<file path="src/rtl/decode_pkg.sv">
// Shared constants for the instruction-decode stage: opcode values,
// instruction field offsets, one-hot class codes and buffer state encoding.
package decode_pkg;

    // Opcode values (instr[31:27])
    localparam logic [4:0] OP_R    = 5'b00000;
    localparam logic [4:0] OP_J    = 5'b00001;
    localparam logic [4:0] OP_BNE  = 5'b00010;
    localparam logic [4:0] OP_JAL  = 5'b00011;
    localparam logic [4:0] OP_JR   = 5'b00100;
    localparam logic [4:0] OP_ADDI = 5'b00101;
    localparam logic [4:0] OP_BLT  = 5'b00110;
    localparam logic [4:0] OP_SW   = 5'b00111;
    localparam logic [4:0] OP_LW   = 5'b01000;
    localparam logic [4:0] OP_SETX = 5'b10101;
    localparam logic [4:0] OP_BEX  = 5'b10110;

    // Low bit of each 5-bit field
    localparam int OPC_LSB   = 27;
    localparam int RD_LSB    = 22;
    localparam int RS_LSB    = 17;
    localparam int RT_LSB    = 12;
    localparam int SHAMT_LSB = 7;
    localparam int ALUOP_LSB = 2;

    // One-hot instruction class {jII, jI, i, r}
    localparam logic [3:0] CLS_NONE = 4'b0000;
    localparam logic [3:0] CLS_R    = 4'b0001;
    localparam logic [3:0] CLS_I    = 4'b0010;
    localparam logic [3:0] CLS_JI   = 4'b0100;
    localparam logic [3:0] CLS_JII  = 4'b1000;

    // Fixed link / status destinations
    localparam logic [4:0] RA      = 5'd31;
    localparam logic [4:0] RSTATUS = 5'd30;

    typedef enum logic [1:0] {
        EMPTY = 2'd0,
        ONE   = 2'd1,
        FULL  = 2'd2
    } buf_state_e;

endpackage

</file>
<file path="src/rtl/decode_if.sv">
// Handshake and decoded-bundle signals between fetch, the decode stage and
// register-read. master = surrounding pipeline, slave = decode stage.
interface decode_if #(
    parameter int DATA_W = 32,
    parameter int PC_W   = 32
);
    logic              in_valid;
    logic              in_ready;
    logic [31:0]       in_instr;
    logic [PC_W-1:0]   in_pc;
    logic              out_valid;
    logic              out_ready;
    logic [PC_W-1:0]   out_pc;
    logic [4:0]        opcode;
    logic [4:0]        rd;
    logic [4:0]        rs;
    logic [4:0]        rt;
    logic [4:0]        shamt;
    logic [4:0]        alu_op;
    logic [DATA_W-1:0] imm_ext;
    logic [DATA_W-1:0] tgt_ext;
    logic [3:0]        cls;
    logic              wr_en;
    logic [4:0]        wr_addr;
    logic              illegal;

    modport master (
        output in_valid, in_instr, in_pc, out_ready,
        input  in_ready, out_valid, out_pc, opcode, rd, rs, rt, shamt, alu_op,
               imm_ext, tgt_ext, cls, wr_en, wr_addr, illegal
    );

    modport slave (
        input  in_valid, in_instr, in_pc, out_ready,
        output in_ready, out_valid, out_pc, opcode, rd, rs, rt, shamt, alu_op,
               imm_ext, tgt_ext, cls, wr_en, wr_addr, illegal
    );
endinterface

</file>
<file path="src/rtl/decode_fields.sv">
// Purely combinational instruction decoder: instr + pc -> decoded bundle.
// Optional macro DECODE_ILLEGAL_EN: flag undefined opcodes on illegal_o.
module decode_fields
    import decode_pkg::*;
#(
    parameter int DATA_W = 32,
    parameter int PC_W   = 32
) (
    input  logic [31:0]       instr_i,
    input  logic [PC_W-1:0]   pc_i,
    output logic [PC_W-1:0]   pc_o,
    output logic [4:0]        opcode_o,
    output logic [4:0]        rd_o,
    output logic [4:0]        rs_o,
    output logic [4:0]        rt_o,
    output logic [4:0]        shamt_o,
    output logic [4:0]        alu_op_o,
    output logic [DATA_W-1:0] imm_ext_o,
    output logic [DATA_W-1:0] tgt_ext_o,
    output logic [3:0]        cls_o,
    output logic              wr_en_o,
    output logic [4:0]        wr_addr_o,
    output logic              illegal_o
);
    logic signed [16:0] imm_s;

    assign pc_o      = pc_i;
    assign opcode_o  = instr_i[OPC_LSB   +: 5];
    assign rd_o      = instr_i[RD_LSB    +: 5];
    assign rs_o      = instr_i[RS_LSB    +: 5];
    assign rt_o      = instr_i[RT_LSB    +: 5];
    assign shamt_o   = instr_i[SHAMT_LSB +: 5];
    assign alu_op_o  = instr_i[ALUOP_LSB +: 5];
    assign imm_s     = $signed(instr_i[16:0]);
    assign imm_ext_o = DATA_W'(imm_s);
    assign tgt_ext_o = DATA_W'(instr_i[26:0]);
    assign wr_en_o   = (wr_addr_o != 5'd0);

    // Classify the opcode and pick the effective writeback register
    always_comb begin
        cls_o     = CLS_NONE;
        wr_addr_o = 5'd0;
        case (opcode_o)
            OP_R:                  begin cls_o = CLS_R;  wr_addr_o = rd_o;    end
            OP_ADDI, OP_LW:        begin cls_o = CLS_I;  wr_addr_o = rd_o;    end
            OP_SW, OP_BNE, OP_BLT: begin cls_o = CLS_I;                       end
            OP_J, OP_BEX:          begin cls_o = CLS_JI;                      end
            OP_JAL:                begin cls_o = CLS_JI; wr_addr_o = RA;      end
            OP_SETX:               begin cls_o = CLS_JI; wr_addr_o = RSTATUS; end
            OP_JR:                 begin cls_o = CLS_JII;                     end
            default:               begin                                      end
        endcase
    end

`ifdef DECODE_ILLEGAL_EN
    assign illegal_o = (cls_o == CLS_NONE);
`else
    assign illegal_o = 1'b0;
`endif

endmodule

</file>
<file path="src/rtl/decode_stage.sv">
// Registered decode stage: decodes on entry and holds decoded bundles in a
// 2-entry FIFO skid buffer so in_ready never depends on out_ready
// combinationally. Optional macro DECODE_ILLEGAL_EN (see decode_fields).
module decode_stage
    import decode_pkg::*;
#(
    parameter int DATA_W = 32,
    parameter int PC_W   = 32
) (
    input logic     clock,
    input logic     reset,
    input logic     flush,
    decode_if.slave bus
);
    typedef struct packed {
        logic [PC_W-1:0]   pc;
        logic [4:0]        opcode;
        logic [4:0]        rd;
        logic [4:0]        rs;
        logic [4:0]        rt;
        logic [4:0]        shamt;
        logic [4:0]        alu_op;
        logic [DATA_W-1:0] imm_ext;
        logic [DATA_W-1:0] tgt_ext;
        logic [3:0]        cls;
        logic              wr_en;
        logic [4:0]        wr_addr;
        logic              illegal;
    } entry_t;

    entry_t     dec_w, head_w;
    entry_t     slot0_q, slot0_d, slot1_q, slot1_d;
    buf_state_e state_q, state_d;
    logic       rdy_q, vld_q;
    logic       push, pop;

    decode_fields #(.DATA_W(DATA_W), .PC_W(PC_W)) u_fields (
        .instr_i   (bus.in_instr),
        .pc_i      (bus.in_pc),
        .pc_o      (dec_w.pc),
        .opcode_o  (dec_w.opcode),
        .rd_o      (dec_w.rd),
        .rs_o      (dec_w.rs),
        .rt_o      (dec_w.rt),
        .shamt_o   (dec_w.shamt),
        .alu_op_o  (dec_w.alu_op),
        .imm_ext_o (dec_w.imm_ext),
        .tgt_ext_o (dec_w.tgt_ext),
        .cls_o     (dec_w.cls),
        .wr_en_o   (dec_w.wr_en),
        .wr_addr_o (dec_w.wr_addr),
        .illegal_o (dec_w.illegal)
    );

    // Flush wins over both sides of the handshake in the same cycle
    assign push = bus.in_valid & rdy_q & ~flush;
    assign pop  = vld_q & bus.out_ready & ~flush;

    // Next occupancy and slot contents; slot0 is always the head entry
    always_comb begin
        state_d = state_q;
        slot0_d = slot0_q;
        slot1_d = slot1_q;
        if (flush) begin
            state_d = EMPTY;
        end else begin
            case (state_q)
                EMPTY: if (push) begin
                    slot0_d = dec_w;
                    state_d = ONE;
                end
                ONE: begin
                    if (push && pop) begin
                        slot0_d = dec_w;
                    end else if (push) begin
                        slot1_d = dec_w;
                        state_d = FULL;
                    end else if (pop) begin
                        state_d = EMPTY;
                    end
                end
                FULL: if (pop) begin
                    slot0_d = slot1_q;
                    state_d = ONE;
                end
                default: state_d = EMPTY;
            endcase
        end
    end

    // Occupancy FSM with registered in_ready / out_valid
    always_ff @(posedge clock) begin
        if (reset) begin
            state_q <= EMPTY;
            rdy_q   <= 1'b0;
            vld_q   <= 1'b0;
        end else begin
            state_q <= state_d;
            rdy_q   <= (state_d != FULL);
            vld_q   <= (state_d != EMPTY);
        end
    end

    // Decoded-bundle storage; contents are don't-care while not occupied
    always_ff @(posedge clock) begin
        slot0_q <= slot0_d;
        slot1_q <= slot1_d;
    end

    // Idle outputs read as zero
    assign head_w = vld_q ? slot0_q : '0;

    assign bus.in_ready  = rdy_q;
    assign bus.out_valid = vld_q;
    assign bus.out_pc    = head_w.pc;
    assign bus.opcode    = head_w.opcode;
    assign bus.rd        = head_w.rd;
    assign bus.rs        = head_w.rs;
    assign bus.rt        = head_w.rt;
    assign bus.shamt     = head_w.shamt;
    assign bus.alu_op    = head_w.alu_op;
    assign bus.imm_ext   = head_w.imm_ext;
    assign bus.tgt_ext   = head_w.tgt_ext;
    assign bus.cls       = head_w.cls;
    assign bus.wr_en     = head_w.wr_en;
    assign bus.wr_addr   = head_w.wr_addr;
    assign bus.illegal   = head_w.illegal;

endmodule

</file>
<file path="src/flat_wrapper.sv">
// flat-port wrapper written by rule: the top's interface ports become plain ports
module decode_stage_flat import decode_pkg::*;
#(
    parameter int DATA_W = 32,
    parameter int PC_W   = 32
)
  (clock, reset, flush, bus_in_valid, bus_in_instr, bus_in_pc, bus_out_ready, bus_in_ready, bus_out_valid, bus_out_pc, bus_opcode, bus_rd, bus_rs, bus_rt, bus_shamt, bus_alu_op, bus_imm_ext, bus_tgt_ext, bus_cls, bus_wr_en, bus_wr_addr, bus_illegal);
  decode_if #(.DATA_W(DATA_W), .PC_W(PC_W)) bus_i ();
  input logic clock;
  input logic reset;
  input logic flush;
  input wire logic [$bits(bus_i.in_valid)-1:0] bus_in_valid;
  input wire logic [$bits(bus_i.in_instr)-1:0] bus_in_instr;
  input wire logic [$bits(bus_i.in_pc)-1:0] bus_in_pc;
  input wire logic [$bits(bus_i.out_ready)-1:0] bus_out_ready;
  output wire logic [$bits(bus_i.in_ready)-1:0] bus_in_ready;
  output wire logic [$bits(bus_i.out_valid)-1:0] bus_out_valid;
  output wire logic [$bits(bus_i.out_pc)-1:0] bus_out_pc;
  output wire logic [$bits(bus_i.opcode)-1:0] bus_opcode;
  output wire logic [$bits(bus_i.rd)-1:0] bus_rd;
  output wire logic [$bits(bus_i.rs)-1:0] bus_rs;
  output wire logic [$bits(bus_i.rt)-1:0] bus_rt;
  output wire logic [$bits(bus_i.shamt)-1:0] bus_shamt;
  output wire logic [$bits(bus_i.alu_op)-1:0] bus_alu_op;
  output wire logic [$bits(bus_i.imm_ext)-1:0] bus_imm_ext;
  output wire logic [$bits(bus_i.tgt_ext)-1:0] bus_tgt_ext;
  output wire logic [$bits(bus_i.cls)-1:0] bus_cls;
  output wire logic [$bits(bus_i.wr_en)-1:0] bus_wr_en;
  output wire logic [$bits(bus_i.wr_addr)-1:0] bus_wr_addr;
  output wire logic [$bits(bus_i.illegal)-1:0] bus_illegal;
  assign bus_i.in_valid = bus_in_valid;
  assign bus_i.in_instr = bus_in_instr;
  assign bus_i.in_pc = bus_in_pc;
  assign bus_i.out_ready = bus_out_ready;
  assign bus_in_ready = bus_i.in_ready;
  assign bus_out_valid = bus_i.out_valid;
  assign bus_out_pc = bus_i.out_pc;
  assign bus_opcode = bus_i.opcode;
  assign bus_rd = bus_i.rd;
  assign bus_rs = bus_i.rs;
  assign bus_rt = bus_i.rt;
  assign bus_shamt = bus_i.shamt;
  assign bus_alu_op = bus_i.alu_op;
  assign bus_imm_ext = bus_i.imm_ext;
  assign bus_tgt_ext = bus_i.tgt_ext;
  assign bus_cls = bus_i.cls;
  assign bus_wr_en = bus_i.wr_en;
  assign bus_wr_addr = bus_i.wr_addr;
  assign bus_illegal = bus_i.illegal;
  decode_stage #(.DATA_W(DATA_W), .PC_W(PC_W)) u_core (.clock(clock), .reset(reset), .flush(flush), .bus(bus_i));
endmodule
</file>
<file path="config.mk">
export PLATFORM = ihp-sg13g2
export DESIGN_NAME = decode_stage_flat
export DESIGN_NICKNAME = d
export VERILOG_FILES = /design/src/rtl/decode_pkg.sv /design/src/rtl/decode_if.sv /design/src/rtl/decode_fields.sv /design/src/rtl/decode_stage.sv /design/src/flat_wrapper.sv
export SDC_FILE = /design/constraint.sdc
export NUM_CORES = 1
export LEC_CHECK = 0
export ABC_AREA = 0
export BUFFER_PORTS_ARGS = -buffer_cell sg13g2_buf_2
export CORE_MARGIN = 18
export CORE_UTILIZATION = 47
export CTS_CLUSTER_DIAMETER = 50
export DETAILED_ROUTE_END_ITERATION = 12
export HOLD_SLACK_MARGIN = 0.02
export PLACE_DENSITY = 0.73
export SYNTH_ARGS = -nofsm -noshare
export SYNTH_HDL_FRONTEND = slang
export SYNTH_SLANG_ARGS = --single-unit
</file>
<file path="constraint.sdc">
create_clock -name clock -period 1.11 [get_ports clock]
set_input_delay 0.222 -clock clock [delete_from_list [all_inputs] [get_ports clock]]
set_output_delay 0.222 -clock clock [all_outputs]
set_load 0.05 [all_outputs]
</file>
<file path="ihp-sg13g2_excerpts/config.mk">
# Some lines of ihp-sg13g2/config.mk
# A value set with ?= is a default, which the design's own settings replace.
export DONT_USE_CELLS += \
sg13g2_lgcp_1 \
sg13g2_sighold \
sg13g2_slgcp_1 \
sg13g2_dfrbp_2
export MIN_ROUTING_LAYER    ?= Metal2
export MAX_ROUTING_LAYER    ?= Metal5
</file>
<file path="ihp-sg13g2_excerpts/tech.lef">
# Some lines of ihp-sg13g2/lef/sg13g2_tech.lef
LAYER Metal1
  TYPE ROUTING ;
  DIRECTION HORIZONTAL ;
  PITCH 0.42 ;
  WIDTH 0.16 ;
END Metal1
LAYER Metal2
  TYPE ROUTING ;
  DIRECTION VERTICAL ;
  PITCH 0.48 ;
  WIDTH 0.20 ;
END Metal2
LAYER Metal3
  TYPE ROUTING ;
  DIRECTION HORIZONTAL ;
  PITCH 0.42 ;
  WIDTH 0.20 ;
END Metal3
LAYER Metal4
  TYPE ROUTING ;
  DIRECTION VERTICAL ;
  PITCH 0.48 ;
  WIDTH 0.20 ;
END Metal4
LAYER Metal5
  TYPE ROUTING ;
  DIRECTION HORIZONTAL ;
  PITCH 0.42 ;
  WIDTH 0.20 ;
END Metal5
# Some lines of ihp-sg13g2/lef/sg13g2_stdcell.lef
SITE CoreSite
  CLASS CORE ;
  SIZE 0.48 BY 3.78 ;
END CoreSite
</file>
<file path="ihp-sg13g2_excerpts/setRC.tcl">
# Some lines of ihp-sg13g2/setRC.tcl
# Resistance in kohm and capacitance in pF, per um of wire. Final timing uses extracted values instead.
set_layer_rc -layer Metal2 -resistance 2.53519E-03 -capacitance 1.69121E-04
set_layer_rc -layer Metal3 -resistance 1.54329E-03 -capacitance 1.82832E-04
set_layer_rc -layer Metal4 -resistance 6.31424E-04 -capacitance 1.66454E-04
set_layer_rc -layer Metal5 -resistance 6.84051E-04 -capacitance 8.57431E-05
set_wire_rc -signal -resistance 2.07259E-03 -capacitance 1.73072E-04
set_wire_rc -clock -resistance 2.48603E-03 -capacitance 1.44812E-04
</file>
<file path="ihp-sg13g2_excerpts/cells.lib">
/* An excerpt, not the whole library; the values are those that the flow read. It holds, for a
   selection of cell families, the type with the most instances after synthesis (run 1). It also
   covers part of the worst setup path after synthesis (run 1). Some of that path's arcs have their
   delay table, in full. Further tables are examples, with their first few index points only. Other
   cells, attributes and tables are omitted. */
/* ihp-sg13g2/lib/sg13g2_stdcell_typ_1p20V_25C.lib */
library (sg13g2_stdcell_typ_1p20V_25C) {
  delay_model : table_lookup;
  capacitive_load_unit (1,pf);
  leakage_power_unit : "1pW";
  time_unit : "1ns";
  voltage_unit : "1V";
  nom_temperature : 25;
  nom_voltage : 1.2;
  operating_conditions (sg13g2_stdcell_typ_1p20V_25C) {
    process : 1;
    temperature : 25;
    voltage : 1.2;
  }
  lu_table_template (TIMING_DELAY_7x7ds1) {
    variable_1 : input_net_transition;
    variable_2 : total_output_net_capacitance;
  }
  power_lut_template (passive_POWER_7x1ds1) {
    variable_1 : input_transition_time;
  }
  cell (sg13g2_and2_1) {
    area : 9.072;
    cell_leakage_power : 137.61;
    pin (X) {
      direction : "output";
      function : "(A*B)";
      max_capacitance : 0.3;
      timing () {
        related_pin : "A";
        timing_sense : positive_unate;
        timing_type : combinational;
        cell_rise (TIMING_DELAY_7x7ds1) {
          index_1 ("0.0186, 0.0966, 0.174, 0.3294, 0.6408, 1.263, 2.5074");
          index_2 ("0.001, 0.0234, 0.039, 0.0648, 0.108, 0.18, 0.3");
          values ( \
            "0.0662975, 0.135082, 0.178785, 0.250414, 0.370133, 0.569514, 0.901405", \
            "0.0984872, 0.168245, 0.211872, 0.283658, 0.403311, 0.603293, 0.934841", \
            "0.119611, 0.190195, 0.234048, 0.305842, 0.425474, 0.624939, 0.957404", \
            "0.149466, 0.222967, 0.266575, 0.337999, 0.457728, 0.657588, 0.989787", \
            "0.189275, 0.270038, 0.31354, 0.384691, 0.503639, 0.703789, 1.03538", \
            "0.24278, 0.336912, 0.380839, 0.4522, 0.570777, 0.769751, 1.10164", \
            "0.314294, 0.430414, 0.478318, 0.550556, 0.670703, 0.870141, 1.2022" \
          );
        }
      }
    }
    pin (A) {
      direction : "input";
      capacitance : 0.00254256;
    }
    pin (B) {
      direction : "input";
      capacitance : 0.00253612;
    }
  }
  cell (sg13g2_buf_1) {
    area : 7.2576;
    pin (X) {
      direction : "output";
      function : "A";
      max_capacitance : 0.3;
      timing () {
        related_pin : "A";
        timing_sense : positive_unate;
        timing_type : combinational;
        cell_rise (TIMING_DELAY_7x7ds1) {
          index_1 ("0.0186, 0.0966, 0.174, 0.3294, 0.6408, 1.263, 2.5074");
          index_2 ("0.001, 0.0234, 0.039, 0.0648, 0.108, 0.18, 0.3");
          values ( \
            "0.0497009, 0.115315, 0.158891, 0.230819, 0.350969, 0.551218, 0.884669", \
            "0.0829743, 0.149228, 0.192875, 0.26469, 0.385024, 0.585176, 0.91895", \
            "0.103788, 0.170779, 0.214343, 0.286279, 0.406452, 0.606907, 0.940268", \
            "0.132908, 0.202704, 0.246186, 0.317797, 0.437829, 0.63809, 0.971759", \
            "0.172056, 0.249008, 0.292117, 0.363637, 0.483223, 0.683356, 1.01661", \
            "0.224761, 0.315172, 0.358203, 0.429152, 0.5489, 0.747993, 1.08054", \
            "0.295565, 0.406667, 0.45348, 0.525325, 0.64542, 0.845755, 1.1786" \
          );
        }
      }
    }
    pin (A) {
      direction : "input";
      capacitance : 0.00226339;
    }
  }
  cell (sg13g2_dfrbpq_1) {
    area : 48.9888;
    cell_leakage_power : 510.516;
    pin (Q) {
      direction : "output";
      function : "IQ";
      max_capacitance : 0.3;
    }
    pin (CLK) {
      direction : "input";
      capacitance : 0.00276968;
      internal_power () {
        rise_power (passive_POWER_7x1ds1) {
          index_1 ("0.0186, 0.0966, 0.174");
          values ( \
            "0.0110468, 0.0106605, 0.0106869" \
          );
        }
      }
    }
    pin (D) {
      direction : "input";
      capacitance : 0.00141962;
    }
    pin (RESET_B) {
      direction : "input";
      capacitance : 0.00508666;
    }
    ff (IQ,IQN) {
      clear : "RESET_B'";
      clocked_on : "CLK";
      next_state : "D";
    }
  }
  cell (sg13g2_nand2_1) {
    area : 7.2576;
    cell_leakage_power : 81.2456;
    pin (Y) {
      direction : "output";
      function : "!(A*B)";
      max_capacitance : 0.3;
    }
    pin (A) {
      direction : "input";
      capacitance : 0.00288593;
    }
    pin (B) {
      direction : "input";
      capacitance : 0.00297812;
    }
  }
  cell (sg13g2_o21ai_1) {
    area : 9.072;
    cell_leakage_power : 126.64;
    pin (Y) {
      direction : "output";
      function : "!((A1+A2)*B1)";
      max_capacitance : 0.3;
    }
    pin (A1) {
      direction : "input";
      capacitance : 0.00337155;
    }
    pin (A2) {
      direction : "input";
      capacitance : 0.0033406;
    }
    pin (B1) {
      direction : "input";
      capacitance : 0.00320963;
    }
  }
}
</file>
Cells and area after synthesis (run 1), for the excerpt's cell types
Instances and area: dfrbpq_1 (count 152, total area 7446.3 um^2); and2_1 (count 132, total area 1197.5 um^2); o21ai_1 (count 93, total area 843.7 um^2); nand2_1 (count 89, total area 645.9 um^2); buf_1 (count 86, total area 624.2 um^2); other types (25) (count 245, total area 3282.0 um^2); all cells (count 797, total area 14039.6 um^2).

Cell delays on the worst setup path before layout (run 1)
No wires, ideal clock.

Kind: register to output. Clock arrival at the launching flip-flop: 0.0000 ns.

Arc by arc: dfrbpq_1 (arc CLK -> Q, edges rise -> rise, input slew 0.0000 ns, fanout 2, output load 0.0527 pF, arc delay 0.2938 ns); buf_2 (arc A -> X, edges rise -> rise, input slew 0.2204 ns, fanout 4, output load 0.0132 pF, arc delay 0.1479 ns); buf_1 (arc A -> X, edges rise -> rise, input slew 0.0465 ns, fanout 10, output load 0.0239 pF, arc delay 0.1289 ns); buf_1 (arc A -> X, edges rise -> rise, input slew 0.1059 ns, fanout 10, output load 0.0254 pF, arc delay 0.1575 ns); and2_1 (arc A -> X, edges rise -> rise, input slew 0.1123 ns, fanout 18, output load 0.0890 pF, arc delay 0.3551 ns); buf_1 (arc A -> X, edges rise -> rise, input slew 0.3684 ns, fanout 1, output load 0.0500 pF, arc delay 0.2825 ns).

Arrival: 1.3658 ns. Required time: 0.8880 ns. Setup slack: -0.4778 ns.

==> flow_metrics.tcl, run 1 <==
set metrics [dict create \
    wirelength_mm 30.3 \
    cts_buffers 49 \
    powerDensity_nw_per_um2 765 \
    arrival_ps 1110 \
    crit_type "flip-flop to output port" \
    share_comb_of_total_power_pct 9.5 \
    layout-drive-gt1-share_pct 31.5 \
    fp.coreArea_um2 29300 \
    synth.top_cell.area_share_pct 53.0 \
    status "finished, violations left" \
    hold_depth 2 \
    setup_viol 275 \
    synthesis.area_um2 14000 \
    power.share.sequential_pct 53.2 \
    ys_ff_latch 152 \
    crit_required_ps 890 \
    skew_ps 4.69 \
    initial_core_util_pct 47.9 \
    antenna_found_initial 0 \
    first_iter_violations 266 \
    min_to "u_core.slot1_q[93]" \
    tightest_slew_ps 238 \
    r2r_slack_ps -120 \
    yosys-top-cells-count "152 x dfrbpq_1, 132 x and2_1, 93 x o21ai_1" \
    syn_inst 797 \
    crit_path_frequent_cell "buf_16" \
    vias 6272 \
    worstRegToRegCells 8 \
    cp-end-kind "output port" \
    crit_path_max_incr_delay_ps 190 \
    hold_path_class "input pin to flip-flop" \
    pwr-share-clk_pct 37.3 \
    p_leak_nw 737 \
    finalCriticalPeriod_ps 1340 \
    clock_latency_ps 370 \
    dp_hpwl_mm 21.8 \
    path_cells "buf_8, buf_16, buf_16, buf_16, and2_2, buf_8" \
    yosysUniqueCellTypes 30 \
    crit_fanout 7 \
    dr.pass1.iters 4 \
    maxCapViolCount 0 \
    hold-worst-slack_ps 52.9 \
    metal3_length_mm 12.7 \
    routabilityCongestion 0.548 \
    dieArea_um2 43600 \
    rsz0062_at_grt "yes" \
    utilization_pct 73.9 \
    violations "max-fanout violations, negative setup slack" \
    nWellTaps 0 \
    num_rows 45 \
    synth.avg_cell_area_um2 17.6 \
    drv_fanout 1 \
    diodes 0 \
    max_freq_mhz 749 \
    r2r_end "u_core.slot0_q[91]" \
    swShare_pct 17.6 \
    peakVddDrop_v 0.00967 \
    clock-sinks 152 \
    grt_max_degree 17 \
    cts_tree "done" \
    clock-root-buffer "buf_8" \
    worst_path_max_delay_cell "dfrbpq_2" \
    metal4_length_um 636 \
    io_pins 208 \
    gr-usage-all-layers_pct 9.19 \
    crit_path_start_kind "flip-flop" \
    fin_ws_ps -226 \
    yosys-top-cells-area "dfrbpq_1 53%, mux2_1 9.0%, and2_1 8.5%, o21ai_1 6.0%, nand2_1 4.6%" \
    power.net_switching_w 0.00292 \
    htreeDepth 5 \
    yosysMostFrequentCell "dfrbpq_1" \
    grt_pass1_vias 6645 \
    drv_slew 0 \
    grt_pass1_wl_mm 46.4 \
    wl_per_cell_um 24.5 \
    min_period_over_period_pct 120 \
    drc_errors 0 \
    ant_nets 0 \
    hold_violations 0 \
    io_buffers 201 \
    drt-metal2-wl_mm 17.0 \
    yosysSeqAreaShare_pct 53.0 \
    die_height_um 209 \
    die_x_um 209 \
    yosysTopAreaCell "dfrbpq_1" \
    nNetsFinal 1297 \
    synth_warnings 1 \
    slew_headroom_pct 90.5 \
    ys.flop_type "dfrbpq_1" \
    r2r_start "u_core.state_q[1]" \
    grt_remaining_overflow 0 \
    clk_pin_slew_worst_paths_ps 30 \
    clk_path_buf_depth 3 \
    holdCritStartpoint "bus_in_instr[20]" \
    area_growth_pct 54.3 \
    avgViaCountPerCell 5.07 \
    p_int_w 0.0136 \
]
[worst max path at each step]
stage	start	end	slack (ps)
finish	u_core.bus.out_valid	bus_imm_ext[2]	-230
global route	u_core.bus.out_valid	bus_imm_ext[2]	-300
detailed placement	bus_in_valid	u_core.slot0_q[6]	-190
CTS	u_core.bus.out_valid	bus_tgt_ext[7]	-220
floorplan	u_core.bus.out_valid	bus_imm_ext[17]	-170
global placement	bus_in_valid	u_core.slot0_q[6]	-140
[metal layers]
metal / vias to the layer above / GRT usage (%) / part of all wire [%]
Metal3: 113 / 14.2 / 42
Metal5: - / 0 / 0
Metal2: 2719 / 23.5 / 56
Metal1: 3440 / - / -
Metal4: 0 / 0.0604 / 2.1
[logic make-up (layout without fill, tap and decap cells)]
| kind of cell | count (synthesis) | after routing | synth area share [%] |
|---|---|---|---|
| AND/OR/NAND/NOR | 266 | 266 | 16.1 |
| multiplexers | 70 | 70 | 9.05 |
| buffers and inverters | 134 | 417 | 10.3 |
| other | 2 | 158 | 0.103 |
| AO/OA/AOI/OAI | 173 | 173 | 11.3 |
| flip-flops | 152 | 152 | 53.0 |
[worst max-delay path, delay by kind of cell, from the launching register on]
family	cells	cell delay, ps
flip-flops	1	190
buffers and inverters	5	410
AND/OR/NAND/NOR	1	150
[metrics by stage]
stage / setup TNS (ps) / area, um2 / setup WS [ps] / power [W] / std cells
2_1_floorplan: -3320 / 15900 / -172 / 0.00978 / 953
3_3_place_gp: -8240 / 17300 / -137 / 0.0101 / 1160
3_5_place_dp: -11230 / 17300 / -186 / 0.0101 / 1160
4_1_cts: -31090 / 21200 / -218 / 0.0166 / 1229
5_1_grt: -54290 / 21700 / -300 / 0.0171 / 1236
6_report: -33310 / 21700 / -226 / 0.0166 / 1236
[cells in the final DEF, fill, tap and decap left out, drive strengths merged]
cell | Yosys | layout
buf | 122 | 395
tiehi | 1 | 152
dfrbpq | 152 | 152
and2 | 132 | 132
o21ai | 93 | 93
nand2 | 91 | 91
a21oi | 72 | 72
mux2 | 70 | 70
inv | 12 | 20
nor2 | 15 | 15
a22oi | 6 | 6
tielo | 1 | 6
nor3 | 6 | 6
nand3 | 5 | 5
nand3b | 4 | 4
nand2b | 4 | 4
nor2b | 3 | 3
or3 | 2 | 2
a21o | 2 | 2
dlygate4sd3 | 0 | 2
or2 | 1 | 1
nor4 | 1 | 1
nand4 | 1 | 1
or4 | 1 | 1
[power groups by stage]
| stage | registers [W] | logic, W | clock network, W |
|---|---|---|---|
| after floorplan | 0.00876 | 0.00101 | 0 |
| after global placement | 0.00884 | 0.00123 | 0 |
| final | 0.00881 | 0.00157 | 0.00618 |
| after global routing | 0.00886 | 0.00172 | 0.00654 |
| after CTS | 0.00881 | 0.00151 | 0.00625 |
| after detailed placement | 0.00886 | 0.00126 | 0 |
[flip-flops by register name, summed over array words and instances (netlist names)]
signal,count
u_core.bus.out_valid,1
u_core.slot1_q,74
u_core.state_q,2
u_core.slot0_q,74
u_core.bus.in_ready,1
[layout make-up]
cell class | instances | area (um2)
Sequential cell | 152 | 7450
Clock buffer | 51 | 1520
Multi-Input combinational cell | 509 | 5230
Fill cell | 1218 | 7650
Timing Repair Buffer | 346 | 6210
Inverter | 12 | 65.3
Clock inverter | 8 | 43.5
Tie cell | 158 | 1150
[timing repair]
item                                    4_1_cts  5_1_grt
hold buffers                                  2        0
gates cloned                                  0        0
endpoints found under the setup margin      205      282
gates resized for setup                     288       48
setup buffers                                 8        8
pin swaps                                     7       12
hold endpoints to repair                      4        0
(Power assumes the default switching activity.)
==> inputs of run 2 (changes only) <==
--- a/config.mk
+++ b/config.mk
@@ -16,3 +16,4 @@
 export SYNTH_ARGS = -nofsm -noshare
 export SYNTH_HDL_FRONTEND = slang
 export SYNTH_SLANG_ARGS = --single-unit
+export TNS_END_PERCENT = 10
==> constraint.sdc (replaced) <==
create_clock -name clock -period 1.11 [get_ports clock]
set_input_delay 0.222 -clock clock [delete_from_list [all_inputs] [get_ports clock]]
set_output_delay 0.222 -clock clock [all_outputs]
set_load 0.1 [all_outputs]
==> run 2 against run 1 <==
Clock skew grew 5.7 ps. Wire length grew 19%. Clock power grew 2%. Worst setup slack gained 1.9 ps. Design area grew 11%. Sequential share of layout area shrank 3.5 points. Maximum frequency grew 0.14%. Highest routed layer unchanged. Cell count shrank 0.32%. Critical path type unchanged. The flow still finishes with violations (max-fanout violations, negative setup slack).
==> flow_metrics.tcl, run 2 (synthesized netlist as in run 1, its figures left out) <==
set metrics [dict create \
    stdcell_area_um2 24100 \
    diodes 0 \
    peakVddDrop_v 0.0126 \
    dr.pass1.iters 4 \
    finalPower_w 0.0172 \
    fin_ws_ps -224 \
    fp.coreArea_um2 29300 \
    p_leak_nw 706 \
    rsz0062_at_grt "yes" \
    min_period_over_period_pct 120 \
    skew_ps 10.4 \
    clock-sinks 152 \
    seqCellArea_um2 7450 \
    worstRegToRegCells 8 \
    final_common_cell "buf_16" \
    first_iter_violations 384 \
    tightest_slew_ps 267 \
    routabilityCongestion 0.530 \
    metal3_length_mm 13.9 \
    n_fill_cell 872 \
    cts_tree "done" \
    top_regs "u_core.slot0_q x74, u_core.slot1_q x74, u_core.state_q x2" \
    mostFrequentLayoutCells "153 x buf_16, 152 x tiehi, 149 x dfrbpq_1, 97 x buf_2, 93 x o21ai_1" \
    r2r_slack_ps -200 \
    wl_per_cell_um 29.4 \
    metal4_length_mm 1.05 \
    violations "max-fanout violations, negative setup slack" \
    drc_errors 0 \
    grt_pass1_vias 6974 \
    die_height_um 209 \
    max_freq_mhz 750 \
    multi_input_area_um2 5270 \
    crit_type "flip-flop to output port" \
    ant_nets 0 \
    grt_max_degree 17 \
    finalCriticalPeriod_ps 1330 \
    r2r_end "u_core.slot0_q[115]" \
    nWellTaps 0 \
    wirelength_mm 36.2 \
    utilization_pct 82.3 \
    area_growth_pct 71.8 \
    cts_buffers 49 \
    initial_core_util_pct 47.9 \
    crit_start "u_core.bus.out_valid" \
    crit_path_start_kind "flip-flop" \
    io_pins 208 \
    crit_fanout 8 \
    num_rows 45 \
    setup_viol 251 \
    hold_violations 0 \
    die_x_um 209 \
    clk_pin_slew_worst_paths_ps 30 \
    layout-drive-gt1-share_pct 33.1 \
    holdCritStartpoint "flush" \
    nNetsFinal 1295 \
    maxCapViolCount 0 \
    htreeDepth 5 \
    grt_pass1_wl_mm 53.6 \
    drv_slew 0 \
    dieArea_um2 43600 \
    tns_ps -28820 \
    clk_path_buf_depth 3 \
    placed_cell_area_um2 22000 \
    grt_remaining_overflow 0 \
    r2r_start "u_core.bus.out_valid" \
    cp-end-kind "output port" \
    io_buffers 201 \
    gr-usage-all-layers_pct 10.8 \
    dp_hpwl_mm 25.9 \
    antenna_found_initial 0 \
    hold_depth 2 \
    dp.cells 1163 \
    powerDensity_nw_per_um2 714 \
    hold_path_class "input pin to flip-flop" \
    min_to "u_core.state_q[0]" \
    drv_fanout 1 \
    clock_latency_ps 380 \
    status "finished, violations left" \
    fin_cells 1232 \
    vias 6780 \
    drt-metal2-wl_mm 21.3 \
    slew_headroom_pct 89.3 \
    clock-root-buffer "buf_8" \
    arrival_ps 1110 \
    crit_required_ps 890 \
    avgViaCountPerCell 5.50 \
]
[run 2: area by class of cell]
type,instances,share of cell area [%]
clock buffer,49,6.24
tie,158,4.75
timing repair buffer,344,35.8
inverter,12,0.271
multi-input combinational,509,21.9
sequential,152,30.9
clock inverter,8,0.181
[run 2: per-layer routing]
layer	vias to the layer above	track usage, %	part of all wire (%)
Metal1	3421	-	-
Metal3	194	14.9	38
Metal5	-	0	0
Metal2	3165	29.8	59
Metal4	0	0.171	2.9
[run 2: worst max path at each step]
stage	endpoint	slack (ps)	cells after the start
6_report	bus_tgt_ext[0]	-220	5
5_1_grt	bus_tgt_ext[0]	-300	5
4_1_cts	bus_tgt_ext[0]	-230	5
3_5_place_dp	u_core.slot0_q[129]	-150	9
3_3_place_gp	u_core.slot0_q[95]	-70	9
2_1_floorplan	bus_shamt[0]	-410	4
[run 2: repair_timing]
action                                  CTS  global route
hold buffers                              1             7
setup buffers                             4             0
endpoints found under the hold margin     4             7
endpoints found under the setup margin  237           275
pin swaps                                 8             1
resized for setup                        89            12
[run 2: where the power goes]
part / internal, W / total [W] / switching [W]
logic: 0.000972 / 0.00207 / 0.00109
clock network: 0.00429 / 0.00631 / 0.00202
registers: 0.00853 / 0.00885 / 0.000312
[run 2: critical path, cell delays in order, from the launching register on]
cell and delay, ps:
dfrbpq_2 220, buf_16 100, buf_16 80, buf_16 60, and2_2 160, buf_16 120
[run 2: per-stage QoR]
step	hold WS (ps)	worst slack, ps
2_1_floorplan	261	-413
3_3_place_gp	271	-72.3
3_5_place_dp	275	-153
4_1_cts	20.2	-233
5_1_grt	18.7	-300
6_report	41.7	-224
==> inputs of run 3 (changes only) <==
--- a/config.mk
+++ b/config.mk
@@ -7,12 +7,13 @@
 export LEC_CHECK = 0
 export ABC_AREA = 0
 export BUFFER_PORTS_ARGS = -buffer_cell sg13g2_buf_2
+export CORE_ASPECT_RATIO = 0.8
 export CORE_MARGIN = 18
 export CORE_UTILIZATION = 47
 export CTS_CLUSTER_DIAMETER = 50
 export DETAILED_ROUTE_END_ITERATION = 12
 export HOLD_SLACK_MARGIN = 0.02
-export PLACE_DENSITY = 0.73
+export PLACE_DENSITY = 0.72
 export SYNTH_ARGS = -nofsm -noshare
 export SYNTH_HDL_FRONTEND = slang
 export SYNTH_SLANG_ARGS = --single-unit
==> run 3 against run 2 <==
The run still ends with max-fanout violations, negative setup slack unresolved. Sequential power barely moved. Total power shrank 0.94%. Die area increased by 0.18%. Count of clock-buffer cells in the layout grew 1. Flip-flop and latch count unchanged. Clock skew down 4.6 ps. Critical path depth grew 1. Register-to-register slack barely moved. Non-clock buffer count up 7. Wire length shrank 5.0%. Via count fell by 3.6%. Core utilization is 0.51 points lower.
==> flow_metrics.tcl, run 3 (synthesized netlist as in run 1, its figures left out) <==
set metrics [dict create \
    status "finished, violations left" \
    violations "max-fanout violations, negative setup slack" \
    hold-worst-slack_ps 44.8 \
    io_buffers 201 \
    vias 6533 \
    hold_depth 2 \
    clock-sinks 152 \
    hold_violations 0 \
    slew_headroom_pct 91.7 \
    drv_fanout 1 \
    die_x_um 229 \
    grt_pass1_vias 6923 \
    crit_type "flip-flop to output port" \
    wirelength_mm 34.4 \
    metal3_length_mm 14.8 \
    worst_path_max_delay_cell "dfrbpq_2" \
    seqCellArea_um2 7450 \
    clock_latency_ps 370 \
    holdCritStartpoint "flush" \
    powerDensity_nw_per_um2 715 \
    first_iter_violations 375 \
    crit_path_max_incr_delay_ps 220 \
    crit_required_ps 890 \
    skew_ps 5.79 \
    htreeDepth 5 \
    diodes 0 \
    crit_fanout 8 \
    mostFrequentLayoutCells "152 x tiehi, 151 x dfrbpq_1, 144 x buf_16, 93 x o21ai_1, 92 x buf_2" \
    grt_pass1_wl_mm 50.8 \
    cp-end-kind "output port" \
    multi_input_area_um2 5240 \
    tightest_slew_ps 209 \
    r2r_end "u_core.slot0_q[131]" \
    tns_ps -34620 \
    layout-drive-gt1-share_pct 31.9 \
    dr.pass1.iters 4 \
    clock-root-buffer "buf_8" \
    grt_max_degree 17 \
    worstRegToRegCells 9 \
    drt-metal2-wl_mm 19.2 \
    nNetsFinal 1302 \
    drc_errors 0 \
    n_fill_cell 932 \
    dp_hpwl_mm 25.4 \
    min_to "u_core.state_q[0]" \
    gr-usage-all-layers_pct 10.2 \
    initial_core_util_pct 48.1 \
    clk_path_buf_depth 3 \
    maxCapViolCount 0 \
    clk_pin_slew_worst_paths_ps 30 \
    r2r_slack_ps -190 \
    num_rows 40 \
    top_regs "u_core.slot0_q x74, u_core.slot1_q x74, u_core.state_q x2" \
    peakVddDrop_v 0.0151 \
    fp.coreArea_um2 29200 \
    die_height_um 191 \
    routabilityCongestion 0.497 \
    r2r_start "u_core.bus.out_valid" \
    min_period_over_period_pct 124 \
    crit_path_start_kind "flip-flop" \
    final_common_cell "tiehi" \
    io_pins 208 \
    wl_per_cell_um 27.7 \
    avgViaCountPerCell 5.27 \
    cts_buffers 49 \
    cts_tree "done" \
    area_growth_pct 69.9 \
    path_cells "buf_8, buf_16, buf_1, buf_1, and2_2, buf_8" \
    antenna_found_initial 0 \
    setup_viol 268 \
    nWellTaps 0 \
    grt_remaining_overflow 0 \
    finalCriticalPeriod_ps 1380 \
    critical-path-top-delay-family "buffers and inverters" \
    fin_ws_ps -270 \
    worst-path-stages 6 \
    hold_path_class "input pin to flip-flop" \
    path_buf_inv 5 \
    rsz0062_at_grt "yes" \
    utilization_pct 81.8 \
    ant_nets 0 \
    drv_slew 0 \
    metal4_length_um 452 \
    p_leak_nw 697 \
    arrival_ps 1160 \
    max_freq_mhz 724 \
    dieArea_um2 43700 \
]
[run 3: changes by cell type in the layout (fill, tap and decap cells not counted), moves of 5 or more]
cell and change:
dlygate4sd3_1 -7, buf_1 +13, buf_16 -9, and2_2 -10, buf_4 +14, buf_2 -5
and2_1 +10
[run 3: repair_timing]
action	4_1_cts	5_1_grt
gates resized for setup	72	9
hold buffers	1	0
setup endpoints to repair	270	284
hold endpoints to repair	4	0
setup buffers	4	3
pin swaps	4	1
[run 3: area by class of cell]
cell class / count / area share (%)
multi-input combinational: 509 / 22.0
clock buffer: 50 / 6.34
sequential: 152 / 31.2
inverter: 12 / 0.274
tie: 158 / 4.81
clock inverter: 8 / 0.183
timing repair buffer: 351 / 35.2
[run 3: worst max path at each step]
| stage | from | end | slack (ps) |
|---|---|---|---|
| 6_report | u_core.bus.out_valid | bus_tgt_ext[21] | -270 |
| 5_1_grt | u_core.bus.out_valid | bus_tgt_ext[3] | -360 |
| 4_1_cts | u_core.bus.out_valid | bus_imm_ext[0] | -300 |
| 3_5_place_dp | bus_in_valid | u_core.slot0_q[100] | -170 |
| 3_3_place_gp | bus_in_valid | u_core.slot0_q[102] | -120 |
| 2_1_floorplan | u_core.bus.out_valid | bus_shamt[0] | -410 |
[run 3: per-layer routing]
layer | up-vias | part of all wire, % | GRT usage, %
Metal4 | 4 | 1.3 | 0.239
Metal2 | 2980 | 56 | 25.2
Metal1 | 3443 | - | -
Metal3 | 106 | 43 | 16.1
Metal5 | - | 0.012 | 0
[run 3: power breakdown]
part	internal (W)	switching, W
clock network	0.00430	0.00190
logic	0.000957	0.00107
registers	0.00853	0.000306
[run 3: per-stage QoR]
step / cell area [um2] / std cells / setup WS (ps) / power (W)
finish: 23900 / 1240 / -270 / 0.0171
floorplan: 15800 / 953 / -413 / 0.0100
global placement: 21800 / 1175 / -120 / 0.0107
detailed placement: 21800 / 1175 / -170 / 0.0108
global route: 23900 / 1240 / -357 / 0.0176
CTS: 23800 / 1237 / -298 / 0.0170
